==> config.mk <==
export PLATFORM = ihp-sg13g2
export DESIGN_NAME = tty_serial_receiver
export DESIGN_NICKNAME = d
export VERILOG_FILES = /design/src/rtl/tty_serial_receiver.sv
export SDC_FILE = /design/constraint.sdc
export NUM_CORES = 1
export LEC_CHECK = 0
export BUFFER_PORTS_ARGS = -buffer_cell sg13g2_buf_2
export CORE_ASPECT_RATIO = 1.4
export CORE_MARGIN = 18
export CORE_UTILIZATION = 29
export DETAILED_ROUTE_END_ITERATION = 7
export GPL_ROUTABILITY_DRIVEN = 0
export SYNTH_ARGS = -nofsm -noshare
export SYNTH_HDL_FRONTEND = slang
export SYNTH_SLANG_ARGS = --single-unit
export TNS_END_PERCENT = 100
==> constraint.sdc <==
create_clock -name clk -period 1.68 [get_ports clk]
set_input_delay 0.168 -clock clk [delete_from_list [all_inputs] [get_ports clk]]
set_output_delay 0.168 -clock clk [all_outputs]
set_load 0.01 [all_outputs]
==> src/rtl/tty_serial_receiver.sv <==
// tty_serial_receiver: 8x-oversampled async serial receiver with sticky done/framing/overrun status.
module tty_serial_receiver #(
  parameter int DATA_BITS  = 8,
  parameter int OVERSAMPLE = 8,
  parameter int STOP_BITS  = 1
) (
  input  logic                 clk,
  input  logic                 reset,
  input  logic                 clk8x,
  input  logic                 rx,
  input  logic                 clear_flag,
  output logic [DATA_BITS-1:0] data,
  output logic                 flag,
  output logic                 framing_err,
  output logic                 overrun,
  output logic                 busy
);
  localparam int TW = $clog2(OVERSAMPLE) + 1;
  localparam int BW = $clog2(DATA_BITS) + 1;
  localparam bit STOP_CHK = STOP_BITS > 0;
  typedef enum logic [2:0] {S_IDLE, S_START, S_DATA, S_STOP, S_BREAK} state_t;
  state_t               state_q;
  logic [2:0]           c8_q;
  logic [1:0]           rx_q;
  logic [TW-1:0]        tcnt_q;
  logic [BW-1:0]        bcnt_q;
  logic [DATA_BITS-1:0] sh_q, data_q;
  logic                 flag_q, fe_q, ov_q;
  logic                 tick, rx_s, samp;
  // c8_q[1] is the synchronized clk8x; c8_q[2] delays it one clk for edge detection
  assign tick = c8_q[1] & ~c8_q[2];
  assign rx_s = rx_q[1];
  assign samp = tcnt_q == TW'(OVERSAMPLE - 1);
  assign busy = state_q != S_IDLE;
  assign data = data_q;
  assign flag = flag_q;
  assign framing_err = fe_q;
  assign overrun = ov_q;
  always_ff @(posedge clk or posedge reset) begin
    if (reset) begin
      state_q <= S_IDLE;
      c8_q    <= '1;
      rx_q    <= '1;
      tcnt_q  <= '0;
      bcnt_q  <= '0;
      sh_q    <= '0;
      data_q  <= '0;
      flag_q  <= 1'b0;
      fe_q    <= 1'b0;
      ov_q    <= 1'b0;
    end else begin
      c8_q <= {c8_q[1:0], clk8x};
      rx_q <= {rx_q[0], rx};
      if (clear_flag) begin
        flag_q <= 1'b0;
        fe_q   <= 1'b0;
        ov_q   <= 1'b0;
      end
      if (tick) begin
        case (state_q)
          S_IDLE: if (!rx_s) begin
            state_q <= S_START;
            tcnt_q  <= TW'(1);
          end
          S_START: begin
            tcnt_q <= tcnt_q + TW'(1);
            if (tcnt_q == TW'(OVERSAMPLE / 2)) begin
              state_q <= rx_s ? S_IDLE : S_DATA;
              tcnt_q  <= '0;
              bcnt_q  <= '0;
            end
          end
          S_DATA: begin
            tcnt_q <= tcnt_q + TW'(1);
            if (samp) begin
              sh_q   <= {rx_s, sh_q[DATA_BITS-1:1]};
              tcnt_q <= '0;
              bcnt_q <= bcnt_q + BW'(1);
              if (bcnt_q == BW'(DATA_BITS - 1)) state_q <= S_STOP;
            end
          end
          S_STOP: begin
            tcnt_q <= tcnt_q + TW'(1);
            // a completed frame overrides a coincident clear_flag
            if (samp) begin
              data_q  <= sh_q;
              flag_q  <= 1'b1;
              fe_q    <= STOP_CHK & ~rx_s;
              ov_q    <= flag_q | (ov_q & ~clear_flag);
              tcnt_q  <= '0;
              state_q <= rx_s ? S_IDLE : S_BREAK;
            end
          end
          S_BREAK: if (rx_s) state_q <= S_IDLE;
          default: state_q <= S_IDLE;
        endcase
      end
    end
  end
endmodule

==> results of run 1 <==
## worst paths after layout
| kind | from | to | slack, ns | cells after the start |
|---|---|---|---|---|
| min reg2reg | c8_q[0] | c8_q[1] | 0.19 | 0 |
| max | tcnt_q[0] | overrun | 0.39 | 7 |
| min | clk8x | c8_q[0] | 0.05 | 2 |
| max in group asynchronous | reset | c8_q[0] | 0.98 | 4 |
| max reg2reg | tcnt_q[0] | overrun | 0.39 | 7 |
| min in group asynchronous | reset | flag | 0.24 | 2 |
## state kept, by name, summed over array words and instances, names as in the netlist
name and count:
sh_q 8, bcnt_q 4, c8_q 3, data 8, overrun 1, tcnt_q 4, state_q 3, framing_err 1
rx_q 2, flag 1
## area by class of cell
class,instances,area (µm²)
fillers,671,6690
flip-flops and latches,35,1710
multi-input cells,100,1130
repair buffers,31,254
clock buffers,9,131
inverters,13,70.8
clock inverters,5,27.2
## stage by stage
step                      setup WS, ns  std cells
after floorplan                  0.662        155
after global placement           0.443        179
after detailed placement         0.398        179
after CTS                        0.382        193
after global routing             0.238        193
final                            0.390        193
## cell families after synthesis
kind of cell / after synthesis
and+or+nand+nor: 59
muxes: 17
AOI/OAI and AO/OA: 24
buffers and inverters: 20
DFF: 35
## report_power, final
group          switching, mW  internal, mW
combinational          0.210         0.148
clock                  0.193         0.205
sequential            0.0512          1.21
## critical path, stage by stage (launching register included)
cell	delay (ns)
dfrbpq_1	0.20
buf_1	0.13
nand2_1	0.16
nor4_2	0.23
buf_1	0.24
buf_1	0.13
a22oi_1	0.05
inv_1	0.03
## placed cells by master, fill, tap and decap left out
master and n:
nor2b_1 2, nor2_1 7, nor2_2 1, nand4_1 4, nand2b_1 8, or2_1 1, nand3_1 8, nor3_1 6
buf_2 16, mux2_1 17, nand3b_1 4, dfrbpq_1 35, nand2_1 5, inv_1 18, buf_4 9, a21oi_1 4
nor4_2 1, a22oi_1 3, nor4_1 7, and2_1 2, and3_1 1, a21o_1 6, nor2b_2 2, o21ai_1 11
buf_1 15
## layer usage
| layer | share of wire | vias to the layer above | global-route usage |
|---|---|---|---|
| Metal5 | 0 | - | 0 |
| Metal2 | 0.55 | 520 | 0.0964 |
| Metal4 | 0.039 | 0 | 0 |
| Metal1 | - | 646 | - |
| Metal3 | 0.41 | 33 | 0.0526 |
## cell usage after synthesis
library cell,number
nor4_2,1
or2_1,1
and2_1,2
nand3b_1,4
nor3_1,6
nor2b_1,2
mux2_1,17
nand4_1,4
and3_1,1
nor4_1,7
dfrbpq_1,35
a22oi_1,3
nor2_2,1
a21oi_1,4
nor2b_2,2
a21o_1,6
o21ai_1,11
nand2b_1,8
inv_1,13
buf_2,2
nand2_1,5
nor2_1,7
buf_1,3
nand3_1,8
buf_8,2
==> impl_metrics.csv, run 1 <==
group,metric,value,unit
floorplan,row_count,31,
routing,dr_wl_metal3,1880,µm
floorplan,die_w,122,µm
synth,syn_inst,155,
sta,hold_viol,0,
placed_design,dpl_cell_area,3170,µm²
synth,synthDistinctLibCells,25,
global_routing,grt_usage,0.0362,
sta,fmax,775,MHz
routing,drt_first_iter_violations,84,
cts,clk_path_buf_depth,2,
layout,area_delta_synth_final,10.8,%
floorplan,die_area,19100,µm²
setup_path,end_kind,"register",
routing,antenna_left,0,
global_routing,antenna_found_initial,0,
routing,drt-metal2-wl,2490,µm
routing,firstDrtPassIters,4,
synth,synth_nets,160,
pwr,ir_drop,3.58,mV
setup_path,critical_path_class,"register to register",
cts,htreeDepth,3,
pwr,power_leakage,428,nW
cts,cts_setup_buffers,0,
routing,drt-vias-per-instance,6.21,
sta,relSlewSlack,0.892,
synth,yosysWarnings,1,
sta,tns,0,ns
cts,holdBufCountCts,0,
placed_design,hpwl,3410,µm
routing,routed_wl,4540,µm
synth,synth_comb_area_leader,"simple AND/OR/NAND/NOR gates",
sta,worst_pin_slew,0.272,ns
cts,clockRootBuffer,"buf_4",
synth,synth_area,3000,µm²
setup_path,cp_data_arrival_time,1.40,ns
synth,synth.area.top_cells,"dfrbpq_1 (57%), mux2_1 (10%), o21ai_1 (3.3%)",
global_routing,grt_overflow,0,
global_routing,grt_pass1_wl,7500,µm
cts,cts_tree,"done",
layout,fin_nets,195,
setup_path,critPathMaxFanout,8,
synth,yosys.area.top_type,"dfrbpq_1",
routing,wl_metal4,177,µm
layout,antennaDiodeCount,0,
routing,dr_total_vias,1199,
min_path,hp-class,"input port to register",
routing,route.detailed.drc,0,
setup_path,cp.required,1.79,ns
synth,ys_seq_elements,35,
layout,fin_area,3320,µm²
synth,synth-compound-area-share,0.0816,
sta,maxSlewViolCount,0,
synth,synthXorXnorAreaFrac,0,
flow_run,maxCapViolCount,0,
floorplan,initial_core_util,0.300,
routing,avgRoutedWirePerCell,23.5,µm
sta,finalCritPeriodShare,0.768,
floorplan,ios,17,
sta,rsz0062_at_grt,"false",
cts,cts_made_buffers,9,
layout,fin_util,0.332,
sta,final-setup-viol-count,0,
pwr,power,2.02,mW
synth,synthMuxAreaShare,0.103,
pwr,p_per_area,609,nW/µm²
sta,skew,0.00185,ns
sta,drv_fanout,0,
floorplan,die_h,156,µm
floorplan,core,10000,µm²
synth,synth_top_area_frac,0.572,
sta,hold_slack,0.0509,ns
status,outcome,"finished, final reports clean",
global_routing,grt_pass1_vias,1226,
setup_path,worstSetupStartpointType,"register",
cts,clock_sinks,35,
placed_design,port_buffers,16,
synth,yosys.area_share.simple,0.191,
cts,cts_resized,0,
global_routing,grt_max_degree,9,
floorplan,tap-cell-count,0,
synth,ys_seq_area_frac,0.572,
cts,clk_latency,0.22,ns
synth,syn_avg_cell_area,19.3,µm²
layout,drive_above_1_share,0.150,
sta,period_minus_slack,1.29,ns
cts,clkTransAtPathRegs,0.04,ns
No activity file was read; power rests on OpenSTA's default activity.
==> run 2, diff against run 1 <==
==> constraint.sdc (replaced) <==
create_clock -name clk -period 1 [get_ports clk]
set_input_delay 0.1 -clock clk [delete_from_list [all_inputs] [get_ports clk]]
set_output_delay 0.1 -clock clk [all_outputs]
set_load 0.01 [all_outputs]
==> impl_metrics.csv, run 2 (synthesized netlist as in run 1, its figures left out) <==
group,metric,value,unit
global_routing,grt_usage,0.0378,
layout,fin_util,0.373,
cts,htreeDepth,3,
floorplan,die_h,156,µm
routing,firstDrtPassIters,4,
global_routing,antenna_found_initial,0,
min_path,hold-path-endpoint,"flag",
cts,clk_path_buf_depth,2,
global_routing,grt_max_degree,9,
global_routing,grt_pass1_vias,1330,
cts,clk_latency,0.22,ns
floorplan,ios,17,
sta,finalCritPeriodShare,0.970,
pwr,p_per_area,993,nW/µm²
min_path,whs_path_depth,3,
pwr,power_leakage,408,nW
setup_path,worstSetupStartpointType,"register",
setup_path,cp_data_arrival_time,1.06,ns
sta,final-setup-viol-count,0,
sta,fmax,1030,MHz
setup_path,regToRegEndpoint,"tcnt_q[2]",
setup_path,ff2ff_setup_slack,0.03,ns
setup_path,slowest_delay,0.20,ns
sta,worst_pin_slew,0.222,ns
setup_path,r2r_start,"state_q[1]",
routing,drt-vias-per-instance,5.67,
layout,fin_nets,220,
min_path,hp-start,"clear_flag",
layout,layout_commonest_cell,"dfrbpq_1",
placed_design,hpwl,3680,µm
layout,regArea,1720,µm²
routing,drt_first_iter_violations,56,
routing,wl_metal4,147,µm
routing,route.detailed.drc,0,
floorplan,core,10000,µm²
setup_path,slowest_stage,"dfrbpq_2",
cts,clockRootBuffer,"buf_4",
routing,dr_wl_metal3,1960,µm
layout,drive_above_1_share,0.264,
setup_path,critical_path_class,"register to register",
placed_design,dp_slack,-0.000806,ns
global_routing,grt_overflow,0,
placed_design,port_buffers,16,
sta,period_minus_slack,0.970,ns
setup_path,crit_top_cell,"buf_8",
setup_path,cp.required,1.09,ns
sta,rsz0062_at_grt,"true",
setup_path,crit_chain,"buf_8 -> buf_8 -> nor4_1 -> nor3_2 -> buf_2 -> nand2b_1 -> o21ai_1",
floorplan,tap-cell-count,0,
floorplan,die_w,122,µm
routing,avgRoutedWirePerCell,22.4,µm
min_path,hp-class,"input port to register",
sta,relSlewSlack,0.912,
pwr,ir_drop,7.18,mV
sta,drv_fanout,0,
sta,skew,0.00407,ns
cts,clock_sinks,35,
sta,hold_viol,0,
floorplan,die_area,19100,µm²
routing,drt-metal2-wl,2820,µm
layout,n_fill_cell,651,
layout,multi_input_area,1190,µm²
floorplan,initial_core_util,0.300,
floorplan,row_count,31,
layout,area_delta_synth_final,24.6,%
sta,tns,0,ns
cts,cts_tree,"done",
routing,antenna_left,0,
status,outcome,"finished, final reports clean",
sta,maxSlewViolCount,0,
sta,finalWorstSetupSlack,0.0296,ns
cts,cts_made_buffers,9,
setup_path,critPathMaxFanout,8,
global_routing,grt_pass1_wl,7960,µm
cts,clkTransAtPathRegs,0.04,ns
setup_path,r2r_cells,7,
layout,mostFrequentLayoutCells,"dfrbpq_1 (30), buf_1 (24), buf_2 (24)",
layout,antennaDiodeCount,0,
setup_path,end_kind,"register",
routing,dr_total_vias,1248,
routing,routed_wl,4920,µm
flow_run,maxCapViolCount,0,
## run 2: cell count changes in the layout (fill, tap and decap cells not counted), sizes merged
cell and change:
buf +25, dlygate4sd3 +2
## run 2: area by class of cell
| type | count | share of cell area |
|---|---|---|
| inverters | 13 | 0.0189 |
| flip-flops and latches | 35 | 0.461 |
| clock inverters | 5 | 0.00729 |
| multi-input cells | 100 | 0.318 |
| repair buffers | 56 | 0.155 |
| clock buffers | 11 | 0.0389 |
## run 2: critical path, delay by kind of cell (launching register included)
family | cells | cell delay [ns]
simple gates | 3 | 0.33
buf+inv | 3 | 0.26
flops | 1 | 0.20
compound gates | 1 | 0.05
## run 2: routing by layer
metal   GRT usage  vias up  share of wire
Metal1          -      694              -
Metal5          0        -              0
Metal2     0.0984      526           0.57
Metal3     0.0553       28           0.40
Metal4    0.00218        0          0.030
## run 2: how the worst max path moves through the flow
stage | startpoint | to | slack (ns) | cells after the start
2_1_floorplan | tcnt_q[0] | sh_q[0] | -0.009 | 5
6_report | state_q[1] | tcnt_q[2] | 0.03 | 7
3_3_place_gp | c8_q[1] | tcnt_q[2] | 0.008 | 6
4_1_cts | tcnt_q[1] | state_q[1] | -0.02 | 5
3_5_place_dp | tcnt_q[1] | state_q[1] | -0.0008 | 5
5_1_grt | state_q[1] | tcnt_q[2] | -0.02 | 7
## run 2: through the flow
step / hold WS, ns / instances / total power, mW / area, µm²
floorplan: 0.151 / 155 / 2.67 / 3000
global placement: 0.184 / 201 / 2.87 / 3390
detailed placement: 0.184 / 201 / 2.88 / 3390
CTS: 0.0972 / 220 / 3.62 / 3620
global route: 0.102 / 220 / 3.88 / 3740
finish: 0.107 / 220 / 3.71 / 3740
## run 2: timing repair
action / in CTS / in global routing
hold buffers: 2 / 0
pin swaps: 0 / 4
gates resized for setup: 3 / 23
endpoints found under the setup margin: 8 / 29
endpoints found under the hold margin: 2 / 0
setup buffers: 1 / 1
## run 2: power by group
| group | switching [mW] | internal [mW] |
|---|---|---|
| Sequential | 0.0588 | 2.05 |
| Clock | 0.332 | 0.366 |
| Combinational | 0.449 | 0.449 |
==> run 3, diff against run 2 <==
--- a/config.mk
+++ b/config.mk
@@ -7,7 +7,6 @@
 export LEC_CHECK = 0
 export BUFFER_PORTS_ARGS = -buffer_cell sg13g2_buf_2
 export CORE_ASPECT_RATIO = 1.4
-export CORE_MARGIN = 18
 export CORE_UTILIZATION = 29
 export DETAILED_ROUTE_END_ITERATION = 7
 export GPL_ROUTABILITY_DRIVEN = 0
==> impl_metrics.csv, run 3 (synthesized netlist as in run 1, its figures left out) <==
group,metric,value,unit
status,outcome,"finished, final reports clean",
sta,final-setup-viol-count,0,
layout,mostFrequentLayoutCells,"dfrbpq_1 (29), buf_1 (29), buf_2 (21)",
global_routing,grt_usage,0.0404,
placed_design,hpwl,3840,µm
floorplan,die_w,121,µm
sta,maxSlewViolCount,0,
setup_path,critPathMaxFanout,7,
sta,skew,0.00634,ns
sta,worst_pin_slew,0.237,ns
floorplan,row_count,31,
layout,fin_nets,225,
min_path,hp-class,"input port to register",
floorplan,core,10000,µm²
floorplan,initial_core_util,0.300,
routing,drt-vias-per-instance,5.93,
floorplan,die_h,155,µm
setup_path,critical_path_class,"register to register",
placed_design,port_buffers,16,
setup_path,slowest_stage,"dfrbpq_2",
cts,clock_sinks,35,
global_routing,grt_pass1_wl,8290,µm
sta,hold_slack,0.107,ns
global_routing,antenna_found_initial,0,
cts,clk_latency,0.23,ns
sta,fmax,1050,MHz
global_routing,grt_pass1_vias,1339,
cts,clockRootBuffer,"buf_4",
setup_path,path_delay_family,"compound AO/OA/AOI/OAI gates",
layout,drive_above_1_share,0.280,
routing,routed_wl,5250,µm
routing,route.detailed.drc,0,
layout,antennaDiodeCount,0,
cts,htreeDepth,3,
sta,hold_viol,0,
routing,wl_metal4,229,µm
floorplan,die_area,18800,µm²
pwr,ir_drop,5.64,mV
floorplan,ios,17,
setup_path,crit_buf_inv,2,
cts,cts_made_buffers,9,
setup_path,slowest_delay,0.20,ns
global_routing,grt_max_degree,9,
layout,area_delta_synth_final,29.2,%
routing,avgRoutedWirePerCell,23.3,µm
sta,relSlewSlack,0.905,
routing,drt-metal2-wl,2970,µm
setup_path,worstSetupStartpointType,"register",
placed_design,dp_cells,200,
layout,fin_util,0.387,
routing,drt_first_iter_violations,114,
setup_path,cp_data_arrival_time,1.06,ns
setup_path,crit_top_cell,"o21ai_1",
cts,clkTransAtPathRegs,0.04,ns
routing,firstDrtPassIters,4,
global_routing,grt_overflow,0,
routing,dr_total_vias,1334,
flow_run,maxCapViolCount,0,
cts,clk_path_buf_depth,2,
pwr,p_per_area,1000,nW/µm²
placed_design,dp_slack,-0.0181,ns
routing,antenna_left,0,
cts,cts_tree,"done",
sta,period_minus_slack,0.956,ns
setup_path,cp.required,1.10,ns
pwr,power_leakage,405,nW
setup_path,crit_chain,"buf_8 -> and3_1 -> o21ai_1 -> buf_1 -> a21oi_1 -> o21ai_1",
sta,finalWorstSetupSlack,0.0437,ns
routing,dr_wl_metal3,2030,µm
sta,rsz0062_at_grt,"true",
sta,drv_fanout,0,
setup_path,end_kind,"register",
sta,finalCritPeriodShare,0.956,
floorplan,tap-cell-count,0,
layout,instances_no_fill,225,
-- run 3: layout make-up --
cell class	count	area [µm²]
Clock buffer	11	145
Clock inverter	5	27.2
Fill cell	638	6140
Inverter	13	70.8
Multi-Input combinational cell	100	1200
Sequential cell	35	1730
Timing Repair Buffer	61	700
-- run 3: path summary, 6_finish.rpt --
path,from,end,slack [ns],depth (start not counted)
worst max-delay path,tcnt_q[0],state_q[0],0.04,6
worst min-delay path,clear_flag,framing_err,0.11,3
worst max register to register,tcnt_q[0],state_q[0],0.04,6
worst min register to register,c8_q[0],c8_q[1],0.19,0
max in group asynchronous,reset,flag,0.54,3
min in group asynchronous,reset,sh_q[6],0.15,2
-- run 3: power breakdown --
group / switching [mW] / internal, mW
combinational: 0.487 / 0.578
clock: 0.329 / 0.366
sequential: 0.0649 / 2.06
total: 0.881 / 3.00
-- run 3: per-layer routing --
layer	track usage	part of all wire
Metal4	0	0.044
Metal3	0.0562	0.39
Metal2	0.111	0.57
Metal5	0	0.0034
-- run 3: worst min-delay path, stage by stage --
cell and delay, ns:
buf_2 0.06, nor3_1 0.04, or2_1 0.10
-- run 3: what timing repair did --
item                       CTS  global route
hold buffers                 2             0
setup buffers                1             7
setup endpoints to repair   13            29
pin swaps                    1            12
hold endpoints to repair     2             0
resized for setup            7            33
-- run 3: stage by stage --
stage | power [mW] | setup TNS (ns) | cell area (µm²)
after floorplan | 2.67 | -0.0713 | 3000
after global placement | 2.87 | -0.00870 | 3370
after detailed placement | 2.88 | -0.0302 | 3370
after CTS | 3.61 | -0.122 | 3620
after global routing | 4.07 | -0.100 | 3870
final | 3.88 | 0 | 3870
